===== config.mk =====
export PLATFORM = asap7
export DESIGN_NAME = pc_branch_unit
export DESIGN_NICKNAME = d
export VERILOG_FILES = /design/src/rtl/cpu_defs.sv /design/src/rtl/return_stack.sv /design/src/rtl/pc_branch_unit.sv
export SDC_FILE = /design/constraint.sdc
export NUM_CORES = 1
export LEC_CHECK = 0
export BUFFER_PORTS_ARGS = -buffer_cell BUFx2_ASAP7_75t_R
export CAP_MARGIN = 20
export CELL_PAD_IN_SITES_DETAIL_PLACEMENT = 2
export CELL_PAD_IN_SITES_GLOBAL_PLACEMENT = 2
export CORE_UTILIZATION = 29
export CORNER = TC
export CTS_CLUSTER_SIZE = 30
export DETAILED_ROUTE_END_ITERATION = 8
export PLACE_DENSITY = 0.88
export SLEW_MARGIN = 20
export SYNTH_ARGS = -nofsm -noshare
export SYNTH_HDL_FRONTEND = slang
export SYNTH_SLANG_ARGS = --single-unit

===== constraint.sdc =====
# times in ps, capacitances in fF
create_clock -name clk -period 290 [get_ports clk]
set_input_delay 29 -clock clk [delete_from_list [all_inputs] [get_ports clk]]
set_output_delay 29 -clock clk [all_outputs]
set_load 0.5 [all_outputs]

===== src/rtl/cpu_defs.sv =====
// Shared CPU definitions: opcodes, condition codes, flag bit positions and
// the jump-condition evaluator used by the fetch-side control stage.
package cpu_defs;

    localparam int unsigned OPW = 7;

    // ALU opcode range already used by the datapath decoder
    localparam logic [OPW-1:0] OP_ALU_FIRST = 7'b0000000;
    localparam logic [OPW-1:0] OP_ALU_LAST  = 7'b0100100;

    localparam logic [2:0]     JMP_GRP = 3'b101;
    localparam logic [OPW-1:0] OP_CALL = 7'b1100000;
    localparam logic [OPW-1:0] OP_RET  = 7'b1100001;
    localparam logic [OPW-1:0] OP_HLT  = 7'b1111111;

    localparam logic [3:0] CC_JMP = 4'd0;
    localparam logic [3:0] CC_JEQ = 4'd1;
    localparam logic [3:0] CC_JNE = 4'd2;
    localparam logic [3:0] CC_JGT = 4'd3;
    localparam logic [3:0] CC_JGE = 4'd4;
    localparam logic [3:0] CC_JLT = 4'd5;
    localparam logic [3:0] CC_JLE = 4'd6;
    localparam logic [3:0] CC_JCS = 4'd7;
    localparam logic [3:0] CC_JVS = 4'd8;

    localparam int unsigned FLAG_Z = 0;
    localparam int unsigned FLAG_N = 1;
    localparam int unsigned FLAG_C = 2;
    localparam int unsigned FLAG_V = 3;

    typedef enum logic {
        ST_RUN  = 1'b0,
        ST_HALT = 1'b1
    } pcbu_state_e;

    // Codes 9-15 are reserved and never taken.
    function automatic logic cond_met(input logic [3:0] cc, input logic [3:0] f);
        logic z, n, c, v;
        z = f[FLAG_Z];
        n = f[FLAG_N];
        c = f[FLAG_C];
        v = f[FLAG_V];
        case (cc)
            CC_JMP:  return 1'b1;
            CC_JEQ:  return z;
            CC_JNE:  return !z;
            CC_JGT:  return !n && !z;
            CC_JGE:  return !n;
            CC_JLT:  return n;
            CC_JLE:  return n || z;
            CC_JCS:  return c;
            CC_JVS:  return v;
            default: return 1'b0;
        endcase
    endfunction

endpackage


===== src/rtl/return_stack.sv =====
// LIFO of return addresses. Push when full and pop when empty are ignored;
// the caller decides how to report them.
module return_stack #(
    parameter int DEPTH = 4,
    parameter int W     = 8
) (
    input  logic         clk,
    input  logic         rst_n,
    input  logic         push,
    input  logic         pop,
    input  logic [W-1:0] din,
    output logic [W-1:0] dout,
    output logic         full,
    output logic         empty
);

    localparam int AW = $clog2(DEPTH);

    logic [W-1:0]  mem [DEPTH];
    logic [AW:0]   sp;
    logic [AW-1:0] top_idx;

    assign top_idx = AW'(sp - (AW+1)'(1));
    assign dout    = mem[top_idx];
    assign full    = (sp == (AW+1)'(DEPTH));
    assign empty   = (sp == '0);

    always_ff @(posedge clk or negedge rst_n) begin
        if (!rst_n) begin
            sp <= '0;
            for (int i = 0; i < DEPTH; i++) mem[i] <= '0;
        end else if (push && !full) begin
            mem[sp[AW-1:0]] <= din;
            sp <= sp + (AW+1)'(1);
        end else if (pop && !empty) begin
            sp <= sp - (AW+1)'(1);
        end
    end

endmodule


===== src/rtl/pc_branch_unit.sv =====
// Program counter owner: registers ALU flags and resolves jump/call/ret/halt.
// Build macro PCBU_CALL_STACK_EN enables the return stack for CALL/RET.
module pc_branch_unit
    import cpu_defs::*;
#(
    parameter int unsigned STACK_DEPTH = 4,
    parameter logic [7:0]  PC_RESET    = 8'h00
) (
    input  logic        clk,
    input  logic        rst_n,
    input  logic [15:0] instr,
    input  logic        alu_z,
    input  logic        alu_n,
    input  logic        alu_c,
    input  logic        alu_v,
    input  logic        flag_we,
    input  logic        stall,
    output logic [7:0]  pc,
    output logic [3:0]  flags_q,
    output logic        branch_taken,
    output logic        halted,
    output logic        stk_err
);

    if (STACK_DEPTH < 2 || STACK_DEPTH > 16 || (STACK_DEPTH & (STACK_DEPTH - 1)) != 0) begin : g_bad_depth
        $error("pc_branch_unit: STACK_DEPTH must be a power of two in 2..16");
    end

    pcbu_state_e     state, state_d;
    logic [OPW-1:0]  opcode;
    logic [3:0]      cc;
    logic [7:0]      k, pc_inc, pc_d, stk_top;
    logic            is_jmp, is_hlt, jmp_taken, run, adv;
    logic            call_redir, ret_redir;
    logic            unused_instr_b8;

    assign opcode          = instr[15:9];
    assign cc              = instr[12:9];
    assign k               = instr[7:0];
    assign unused_instr_b8 = instr[8];

    assign is_jmp    = (instr[15:13] == JMP_GRP);
    assign is_hlt    = (opcode == OP_HLT);
    // Registered flags only: a flag write in this cycle is not yet visible.
    assign jmp_taken = is_jmp && cond_met(cc, flags_q);
    assign run       = (state == ST_RUN);
    assign adv       = run && !stall;
    assign pc_inc    = pc + 8'd1;

`ifdef PCBU_CALL_STACK_EN
    logic is_call, is_ret, stk_full, stk_empty, stk_push, stk_pop;

    assign is_call    = (opcode == OP_CALL);
    assign is_ret     = (opcode == OP_RET);
    assign stk_push   = adv && is_call && !stk_full;
    assign stk_pop    = adv && is_ret && !stk_empty;
    assign call_redir = is_call;
    assign ret_redir  = is_ret && !stk_empty;

    return_stack #(
        .DEPTH (STACK_DEPTH),
        .W     (8)
    ) u_rstk (
        .clk   (clk),
        .rst_n (rst_n),
        .push  (stk_push),
        .pop   (stk_pop),
        .din   (pc_inc),
        .dout  (stk_top),
        .full  (stk_full),
        .empty (stk_empty)
    );

    always_ff @(posedge clk or negedge rst_n) begin
        if (!rst_n)
            stk_err <= 1'b0;
        else if (adv && ((is_call && stk_full) || (is_ret && stk_empty)))
            stk_err <= 1'b1;
    end
`else
    assign call_redir = 1'b0;
    assign ret_redir  = 1'b0;
    assign stk_top    = '0;
    assign stk_err    = 1'b0;
`endif

    assign branch_taken = run && (jmp_taken || call_redir || ret_redir);

    always_comb begin
        pc_d = pc;
        if (adv && !is_hlt) begin
            if (jmp_taken || call_redir) pc_d = k;
            else if (ret_redir)          pc_d = stk_top;
            else                         pc_d = pc_inc;
        end
    end

    always_ff @(posedge clk or negedge rst_n) begin
        if (!rst_n) begin
            pc      <= PC_RESET;
            flags_q <= '0;
        end else begin
            pc <= pc_d;
            if (adv && flag_we) flags_q <= {alu_v, alu_c, alu_n, alu_z};
        end
    end

    always_ff @(posedge clk or negedge rst_n) begin
        if (!rst_n) state <= ST_RUN;
        else        state <= state_d;
    end

    // HALT is left only through reset.
    always_comb begin
        state_d = state;
        if (state == ST_RUN && !stall && is_hlt) state_d = ST_HALT;
    end

    always_comb begin
        halted = (state == ST_HALT);
    end

endmodule

==> results of run 1 <==
critical path: cells and delay by family (launching register included):
kind	cells	cell delay [ps]
AO/OA/AOI/OAI	2	47
buffers and inverters	3	62
flip-flops	1	71
AND/OR/NAND/NOR	2	43
worst paths after layout:
path	start	slack, ps	to	depth (start not counted)
hold / removal	rst_n	1	pc[7]$_DFFE_PN0P_	2
min in group clk	instr[0]	11	pc[0]$_DFFE_PN0P_	3
max in group asynchronous	rst_n	269	flags_q[0]$_DFFE_PN0P_	2
setup / recovery	flags_q[1]$_DFFE_PN0P_	-5	branch_taken	7
hold reg to reg	flags_q[3]$_DFFE_PN0P_	79	flags_q[3]$_DFFE_PN0P_	2
setup reg to reg	flags_q[1]$_DFFE_PN0P_	4	pc[7]$_DFFE_PN0P_	8
routing by layer:
metal,GRT usage [%],up-vias,wire [µm]
M5,1.096,0,9
M1,-,566,-
M3,13.90,63,233
M2,11.04,792,152
M6,0,0,0
M7,0,-,0
M4,2.828,10,42
where the power goes:
group          switching, mW  total, mW  leakage [nW]  internal [mW]
registers            0.00713     0.0612          2.09         0.0541
logic                 0.0517      0.111          14.3         0.0598
clock network         0.0188     0.0329         0.273         0.0140
total                 0.0776      0.206          16.7          0.128
metrics by stage:
step | total power, mW | setup TNS [ps] | util (%) | std cells
final | 0.2056 | -4.995 | 41.53 | 246
after global routing | 0.2138 | -11.33 | 41.53 | 246
after CTS | 0.2043 | -9.536 | 40.90 | 244
after detailed placement | 0.1680 | 0 | 39.31 | 234
after global placement | 0.1657 | 0 | 39.31 | 234
after floorplan | 0.1309 | 0 | - | 142
state kept, by name, indices dropped and copies added, names as in the netlist:
signal / flops
pc: 8
flags_q: 4
halted: 1
final cells by class:
cell class / count / area (µm²)
well taps: 54 / 1.575
flip-flops and latches: 13 / 4.928
fillers: 367 / 32.22
tie cells: 14 / 0.6124
inverters: 18 / 0.8019
repair buffers: 53 / 4.228
clock buffers: 4 / 0.2916
multi-input cells: 90 / 10.45
cells in the mapped netlist, types with 2 or more instances:
library cell and n:
NAND2x1 13, DFFASRHQNx1 13, NOR2x1 4, AO211x2 4, AOI211x1 4, AND2x2 5, BUFx2 2, OR3x1 7
AND3x1 3, OA211x2 7, AO22x1 4, OR4x1 2, OR2x2 10, INVx1 17, OA31x2 3, BUFx3 4
AO21x1 7, AND4x1 5, OAI21x1 3
cell usage in the layout (no fill, tap or decap):
cell / count
BUFx2: 40
INVx1: 17
BUFx3: 15
DFFASRHQNx1: 13
TIEHIx1: 13
NAND2x1: 12
OR2x2: 10
OR3x1: 7
AO21x1: 7
OA211x2: 7
AND4x1: 5
AO211x2: 4
NOR2x1: 4
AO22x1: 4
AOI211x1: 4
OAI21x1: 3
AND3x1: 3
AND2x2: 3
OA31x2: 3
AND2x4: 2
OR4x1: 2
BUFx6f: 2
INVx2: 1
AO31x2: 1
NAND3x1: 1
AND5x1: 1
AOI22x1: 1
AOI221x1: 1
NAND2x2: 1
OR2x4: 1
OR3x2: 1
OA21x2: 1
OR5x1: 1
TIELOx1: 1
logic make-up (layout without fill, tap and decap cells):
logic type             count (synthesis)  in the layout  synth area share (%)
other                                  2             14                0.5236
AOI/OAI and AO/OA                     36             36                 31.59
and+or+nand+nor                       54             54                 29.93
DFF                                   13             13                 29.49
buffers and inverters                 25             75                 8.464
timing repair:
item,4_1_cts,5_1_grt
endpoints found under the setup margin,1,6
setup buffers,5,2
gates resized for setup,2,3
endpoints found under the hold margin,13,0
hold buffers,1,0
pin swaps,5,3
==> out/qor.csv, run 1 <==
metric;value;unit
outcome;complete, but fails checks;
failing checks;setup timing;
Die X;9.590;µm
post-DR wirelength/cell;1.776;µm
post-DR vias/cell;5.817;
global route overflow;0;
Worst Max-Slew Pin Slew;72.56;ps
mapped cell area;16.71;µm²
Worst Skew;2.988;ps
final setup fails;1;
async set or reset register ratio after synthesis;100.0;%
largest net degree at the start of global routing;19;
Most used DFF post-synth;DFFASRHQNx1;
Final Hold Fails;0;
DR pass1 iterations;2;
top post-synthesis cells by area;DFFASRHQNx1 29%, NAND2x1 6.8%, AO211x2 5.6%;
IO Port Bufs;36;
register bit total from synthesis;13;
final wirelength;437;µm
synth warn;1;
Die Y;9.590;µm
max-slew violation count;0;
clock sinks;13;
Worst-Skew Late Latency;42;ps
smallest setup slack after layout;-4.995;ps
CORE AREA;55.11;µm²
maxcap violations;0;
top cell type's share of synthesized area;29.49;%
DR iter-0 viols;6;
CP peak stage delay;71;ps
register area share after synthesis;29.49;%
RSZ-0062 raised after global routing;true;
final net count;217;
Distinct cells, synth;32;
Required @ worst endpoint;261;ps
routability cong.;0.4995;
Final Cell Area;22.89;µm²
Tmin final;295.0;ps
CP Data Arrival Time;266;ps
# IOs;39;
Leak;16.69;nW
Syn Inst Count;130;
Final ANT Viol Nets;0;
Power Dens Cells;8980;nW/µm²
Site Rows;27;
Final Hold Slack;1.295;ps
clock transition at the registers of the reported paths;27;ps
CTS tree;built;
relative slew slack;77.33;%
Max VDD drop;1.604;mV
Fmax;3390;MHz
Die Footprint;91.97;µm²
global-route wire length before repair;694;µm
Most common cell on crit path;BUFx3;
critical path, cell by cell;BUFx3 > BUFx6f > AND2x4 > AO211x2 > AO31x2 > AND3x1 > BUFx3;
CTS HTree Levels;1;
Worst Path Max Fanout;3;
syn_area_per_cell;0.1285;µm²
dpl hpwl;344;µm
Syn-to-layout area delta;37.00;%
CTS Buf Count;3;
All-Layer GR Usage;6.008;%
biggest area consumer among synthesized cells;DFFASRHQNx1;
number of antenna diodes;0;
vias in the first global route;1512;
vias;1431;
Hold Path Class;in -> async;
clk root buf;BUFx2;
placed instance area;21.67;µm²
CP Launch Type;register;
CP Capture Type;output pin;
crit path kind;reg -> out;
period utilisation layout;101.7;%
# DRC;0;
Starting Density;30.32;%
DP Worst Slack;13.20;ps
slowest CP cell;DFFASRHQNx1;
ratio of cells with drive above 1 in the final layout;47.92;%
Max Root-Sink Buffers;2;
No activity file was read; power rests on OpenSTA's default activity.
==> run 2, diff against run 1 <==
--- a/config.mk
+++ b/config.mk
@@ -9,6 +9,7 @@
 export CAP_MARGIN = 20
 export CELL_PAD_IN_SITES_DETAIL_PLACEMENT = 2
 export CELL_PAD_IN_SITES_GLOBAL_PLACEMENT = 2
+export CORE_MARGIN = 2
 export CORE_UTILIZATION = 29
 export CORNER = TC
 export CTS_CLUSTER_SIZE = 30
==> run 2 against run 1 <==
  * The run now ends clean
  * Largest power group unchanged
  * Cell area down 1.7%
  * Clock skew up 0.60 ps
  * Total power down 1.1%
  * Via count down 0.84%
  * Worst hold slack worse by 0.85 ps
  * Highest routed layer unchanged
  * First-iteration DRC count rose to 5.3 times the previous value
  * Combinational power about the same
==> out/qor.csv, run 2 (synthesis gave the netlist of run 1 again) <==
metric;value;unit;change
outcome;completed;;was complete, but fails checks
Die X;11.59;µm;was 9.590 µm
Util after Layout;41.11;%;was 41.53%
CP Launch Type;register;;unchanged
clk root buf;BUFx2;;unchanged
Max Root-Sink Buffers;2;;unchanged
final setup fails;0;;was 1
largest net degree at the start of global routing;18;;was 19
ratio of cells with drive above 1 in the final layout;46.84;%;was 47.92%
Required @ worst endpoint;261;ps;about the same
CP Capture Type;output pin;;unchanged
Worst Max-Slew Pin Slew;71.36;ps;was 72.56 ps
clock sinks;13;;unchanged
RSZ-0062 raised after global routing;true;;unchanged
placed instance area;21.67;µm²;unchanged
DR pass1 iterations;4;;was 2
Final Hold Slack;0.4500;ps;was 1.295 ps
Fmax;3468;MHz;was 3390 MHz
critical path, cell by cell;NAND3x1 > AO211x2 > AND4x1 > AND3x1 > BUFx3;;was BUFx3 > BUFx6f > AND2x4 > AO211x2 > AO31x2 > AND3x1 > BUFx3
Final ANT Viol Nets;0;;unchanged
vias;1419;;was 1431
final net count;215;;was 217
Hold Path Class;in -> async;;unchanged
most frequent cells in the layout;40 x BUFx2, 17 x INVx1, 15 x BUFx3;;unchanged
Die Y;11.59;µm;was 9.590 µm
Final Hold Fails;0;;unchanged
Starting Density;30.54;%;was 30.32%
CP Data Arrival Time;259;ps;was 266 ps
Final Cell Area;22.50;µm²;was 22.89 µm²
post-DR vias/cell;5.816;;was 5.817
Power Dens Cells;9039;nW/µm²;was 8980 nW/µm²
max-slew violation count;0;;unchanged
Die Footprint;134.3;µm²;was 91.97 µm²
Filler cells;366;;was 367
Worst Path Buf+Inv;1;;was 3
reg2reg path depth;7;;was 8
CTS HTree Levels;1;;unchanged
maxcap violations;0;;unchanged
Site Rows;27;;unchanged
Worst Skew;3.584;ps;was 2.988 ps
CP peak stage delay;76;ps;was 71 ps
vias in the first global route;1471;;was 1512
CTS tree;built;;unchanged
relative slew slack;77.70;%;was 77.33%
routability cong.;0.5294;;was 0.4995
Leak;15.98;nW;was 16.69 nW
R2R Setup Slk;9;ps;was 4 ps
# IOs;39;;unchanged
DR iter-0 viols;32;;was 6
slowest CP cell;DFFASRHQNx1;;unchanged
clock transition at the registers of the reported paths;27;ps;about the same
CORE AREA;54.72;µm²;was 55.11 µm²
IO Port Bufs;36;;unchanged
number of antenna diodes;0;;unchanged
Tmin final;288.4;ps;was 295.0 ps
period utilisation layout;99.45;%;was 101.7%
Worst-Skew Late Latency;43;ps;was 42 ps
dpl hpwl;370.8;µm;was 344 µm
# DRC;0;;unchanged
Worst Path Max Fanout;4;;was 3
setup tns final;0;ps;was -4.995 ps
max reg flops;8;;unchanged
reg2reg end;pc[5]$_DFFE_PN0P_;;was pc[7]$_DFFE_PN0P_
Syn-to-layout area delta;34.64;%;was 37.00%
final wirelength;457;µm;was 437 µm
global route overflow;0;;unchanged
Worst R2R Start;flags_q[1]$_DFFE_PN0P_;;unchanged
global-route wire length before repair;722;µm;was 694 µm
family with the most delay on the worst path;simple AND/OR/NAND/NOR gates;;was flip-flops
leading cell type in the layout, fill and taps excluded;BUFx2;;unchanged
crit path kind;reg -> out;;unchanged
largest reg by FF count;pc;;unchanged
post-DR wirelength/cell;1.873;µm;was 1.776 µm
Max VDD drop;1.552;mV;was 1.604 mV
CTS Buf Count;3;;unchanged
All-Layer GR Usage;4.195;%;was 6.008%
## run 2: worst reg2reg max path, delay by kind of cell, from the launching register on
family | cells | stage delay (ps)
and+or+nand+nor | 2 | 86
AOI/OAI and AO/OA | 3 | 78
DFF | 1 | 76
buffers and inverters | 2 | 38
## run 2: layout make-up
class / instances / area [µm²] / area share (%)
timing repair buffer: 51 / 3.937 / 17.50
multi-input combinational: 90 / 10.34 / 45.95
tap: 54 / 1.575 / 6.999
sequential: 13 / 4.928 / 21.91
tie: 14 / 0.6124 / 2.722
inverter: 18 / 0.8165 / 3.629
clock buffer: 4 / 0.2916 / 1.296
## run 2: power by group
part | switching, mW | leakage [nW] | internal (mW)
clock network | 0.0185 | 0.273 | 0.0140
logic | 0.0512 | 13.6 | 0.0581
registers | 0.00738 | 2.09 | 0.0541
total | 0.0771 | 16.0 | 0.126
## run 2: worst max path at each step
stage / endpoint / slack [ps] / depth (start not counted) / start
floorplan: pc[7]$_DFFE_PN0P_ / 5 / 5 / pc[0]$_DFFE_PN0P_
global placement: pc[6]$_DFFE_PN0P_ / 17 / 6 / flags_q[1]$_DFFE_PN0P_
detailed placement: pc[5]$_DFFE_PN0P_ / 14 / 6 / flags_q[1]$_DFFE_PN0P_
CTS: branch_taken / -17 / 6 / flags_q[1]$_DFFE_PN0P_
global route: branch_taken / -8 / 5 / flags_q[1]$_DFFE_PN0P_
finish: branch_taken / 2 / 5 / flags_q[1]$_DFFE_PN0P_
## run 2: what timing repair did
item	in CTS	in global routing
resized for setup	2	1
endpoints found under the setup margin	1	7
hold buffers	1	0
pin swaps	4	2
setup buffers	5	1
hold endpoints to repair	13	0
## run 2: per-stage QoR
step	total power, mW	instances	setup WS [ps]
final	0.2034	244	1.609
after detailed placement	0.1682	234	14.31
after floorplan	0.1309	142	5.427
after global placement	0.1664	234	17.39
after global routing	0.2127	244	-7.760
after CTS	0.2037	244	-17.09
## run 2: per-layer routing
metal  share of wire [%]  global-route usage [%]  wire, µm
M3                    49                   8.765       223
M7                     0                       0         0
M6                     0                       0         0
M5                   2.6                  0.9400        12
M2                    34                   7.287       157
M4                    14                   3.453        63
==> run 3, diff against run 2 <==
--- a/config.mk
+++ b/config.mk
@@ -5,16 +5,17 @@
 export SDC_FILE = /design/constraint.sdc
 export NUM_CORES = 1
 export LEC_CHECK = 0
+export ABC_CLOCK_PERIOD_IN_PS = 290
 export BUFFER_PORTS_ARGS = -buffer_cell BUFx2_ASAP7_75t_R
 export CAP_MARGIN = 20
 export CELL_PAD_IN_SITES_DETAIL_PLACEMENT = 2
 export CELL_PAD_IN_SITES_GLOBAL_PLACEMENT = 2
 export CORE_MARGIN = 2
-export CORE_UTILIZATION = 29
+export CORE_UTILIZATION = 26
 export CORNER = TC
 export CTS_CLUSTER_SIZE = 30
 export DETAILED_ROUTE_END_ITERATION = 8
-export PLACE_DENSITY = 0.88
+export PLACE_DENSITY = 0.81
 export SLEW_MARGIN = 20
 export SYNTH_ARGS = -nofsm -noshare
 export SYNTH_HDL_FRONTEND = slang
==> run 3 against run 2 <==
  * The run now ends with hold timing unresolved
  * Sequential power is 0.8% lower
  * Wire length rose by 0.88%
  * Via count is 0.21% higher
  * First-iteration DRC count decreased by 81%
  * Critical path depth is 1 higher
  * Register-to-register slack improved by 5 ps
  * Core utilization shrank 4.3 points
  * Non-clock buffer count rose by 2
  * Clock skew shrank 0.76 ps
  * Critical path type unchanged
  * Critical endpoint unchanged
==> out/qor.csv, run 3 (synthesis gave the netlist of run 1 again) <==
metric;value;unit;change
CP Data Arrival Time;254;ps;was 259 ps
reg2reg path depth;7;;unchanged
Cell Int Power;0.1284;mW;was 0.1262 mW
leading cell type in the layout, fill and taps excluded;BUFx2;;unchanged
Tmin final;283.3;ps;was 288.4 ps
Max VDD drop;1.792;mV;was 1.552 mV
CORE AREA;62.15;µm²;was 54.72 µm²
RSZ-0062 raised after global routing;true;;unchanged
relative slew slack;79.77;%;was 77.70%
Net Sw Frac;37.99;%;was 37.91%
Die Footprint;144.4;µm²;was 134.3 µm²
Final Hold Slack;-0.1374;ps;was 0.4500 ps
global route overflow;0;;unchanged
failing checks;hold timing;;
CTS tree;built;;unchanged
most frequent cells in the layout;40 x BUFx2, 17 x INVx1, 16 x BUFx3;;was 40 x BUFx2, 17 x INVx1, 15 x BUFx3
largest reg by FF count;pc;;unchanged
DR pass1 iterations;2;;was 4
clock sinks;13;;unchanged
Sequential Power Share;29.5;%;was 30.2%
clk root buf;BUFx2;;unchanged
CP Capture Type;output pin;;unchanged
Worst R2R Start;flags_q[1]$_DFFE_PN0P_;;unchanged
P_sw;0.07867;mW;was 0.07710 mW
outcome;complete, but fails checks;;was completed
Final ANT Viol Nets;0;;unchanged
maxcap violations;0;;unchanged
reg2reg end;pc[3]$_DFFE_PN0P_;;was pc[5]$_DFFE_PN0P_
Worst Max-Slew Pin Slew;64.75;ps;was 71.36 ps
Required @ worst endpoint;261;ps;about the same
Max Root-Sink Buffers;2;;unchanged
# IOs;39;;unchanged
Die X;12.02;µm;was 11.59 µm
R2R Setup Slk;14;ps;was 9 ps
DR iter-0 viols;6;;was 32
final setup fails;0;;unchanged
Fmax;3530;MHz;was 3468 MHz
Worst-Skew Late Latency;43;ps;about the same
IO Port Bufs;36;;unchanged
final non-filler cell total;250;;was 244
# DRC;0;;unchanged
Leak;16.26;nW;was 15.98 nW
Filler cells;406;;was 366
period utilisation layout;97.70;%;was 99.45%
vias;1422;;was 1419
Die Y;12.02;µm;was 11.59 µm
final net count;217;;was 215
CTS HTree Levels;1;;unchanged
post-DR wirelength/cell;1.844;µm;was 1.873 µm
Worst Skew;2.828;ps;was 3.584 ps
vias in the first global route;1468;;was 1471
Hold Path Class;in -> async;;unchanged
dpl hpwl;376.8;µm;was 370.8 µm
clock power share;16.3;%;was 16.0%
Site Rows;29;;was 27
post-DR vias/cell;5.688;;was 5.816
Worst Path Max Fanout;5;;was 4
All-Layer GR Usage;3.866;%;was 4.195%
routability cong.;0.5198;;was 0.5294
Starting Density;26.88;%;was 30.54%
Power Dens Cells;9053;nW/µm²;was 9039 nW/µm²
max-slew violation count;0;;unchanged
dpl cells;239;;was 234
CTS Buf Count;3;;unchanged
clock transition at the registers of the reported paths;27;ps;about the same
ratio of cells with drive above 1 in the final layout;47.92;%;was 46.84%
global-route wire length before repair;729;µm;was 722 µm
Logic pwr share;54.2;%;was 53.8%
largest net degree at the start of global routing;17;;was 18
crit path kind;reg -> out;;unchanged
Syn-to-layout area delta;36.91;%;was 34.64%
final wirelength;461;µm;was 457 µm
CP Launch Type;register;;unchanged
number of antenna diodes;0;;unchanged
total power;0.2071;mW;was 0.2034 mW
max reg flops;8;;unchanged
Final Hold Fails;1;;was 0
## run 3: power groups by stage
stage | logic, mW | registers, mW | clock network, mW
final | 0.112 | 0.0610 | 0.0338
after global routing | 0.119 | 0.0620 | 0.0356
after CTS | 0.111 | 0.0613 | 0.0344
after detailed placement | 0.107 | 0.0629 | 0
after global placement | 0.106 | 0.0626 | 0
after floorplan | 0.0616 | 0.0693 | 0
## run 3: worst max-delay path by stage
stage | from | to | slack [ps] | cells past startpoint
CTS | flags_q[1]$_DFFE_PN0P_ | branch_taken | 0.9 | 6
finish | flags_q[1]$_DFFE_PN0P_ | branch_taken | 7 | 6
detailed placement | flags_q[0]$_DFFE_PN0P_ | pc[6]$_DFFE_PN0P_ | 9 | 5
floorplan | pc[0]$_DFFE_PN0P_ | pc[7]$_DFFE_PN0P_ | 5 | 5
global placement | flags_q[0]$_DFFE_PN0P_ | pc[5]$_DFFE_PN0P_ | 11 | 5
global route | flags_q[1]$_DFFE_PN0P_ | branch_taken | -5 | 6
## run 3: routing by layer
| layer | track usage [%] | wire [µm] | vias up |
|---|---|---|---|
| M7 | 0 | 0 | - |
| M5 | 1.219 | 21 | 0 |
| M1 | - | - | 566 |
| M4 | 2.833 | 48 | 19 |
| M2 | 7.221 | 167 | 778 |
| M3 | 7.651 | 223 | 59 |
| M6 | 0 | 0 | 0 |
## run 3: cell type report
cell class | instances | area [µm²] | share of cell area (%)
multi-input cells | 90 | 10.35 | 45.25
flip-flops and latches | 13 | 4.928 | 21.54
repair buffers | 53 | 4.170 | 18.23
tie cells | 14 | 0.6124 | 2.677
well taps | 58 | 1.691 | 7.393
inverters | 18 | 0.8311 | 3.633
clock buffers | 4 | 0.2916 | 1.275
## run 3: worst max-delay path, cell delays in order, from the launching register on
cell	delay, ps
DFFASRHQNx1	72
BUFx3	31
INVx4	12
AO211x2	29
AO31x2	23
AND3x1	26
BUFx3	17
## run 3: what timing repair did
action | in CTS | in global routing
endpoints found under the hold margin | 13 | 0
setup buffers | 4 | 2
endpoints found under the setup margin | 1 | 1
hold buffers | 1 | 0
pin swaps | 2 | 1
resized for setup | 2 | 3
## run 3: per-stage QoR
stage	hold slack, ps	cell area [µm²]	util, %	worst slack, ps	setup TNS (ps)
floorplan	7.837	17.23	-	5.427	0
global placement	37.81	21.87	35.19	11.24	0
detailed placement	37.24	21.87	35.19	8.656	0
CTS	0.07087	22.61	36.38	0.9332	0
global route	0.4501	22.88	36.81	-4.535	-4.535
finish	-0.1374	22.88	36.81	6.679	0
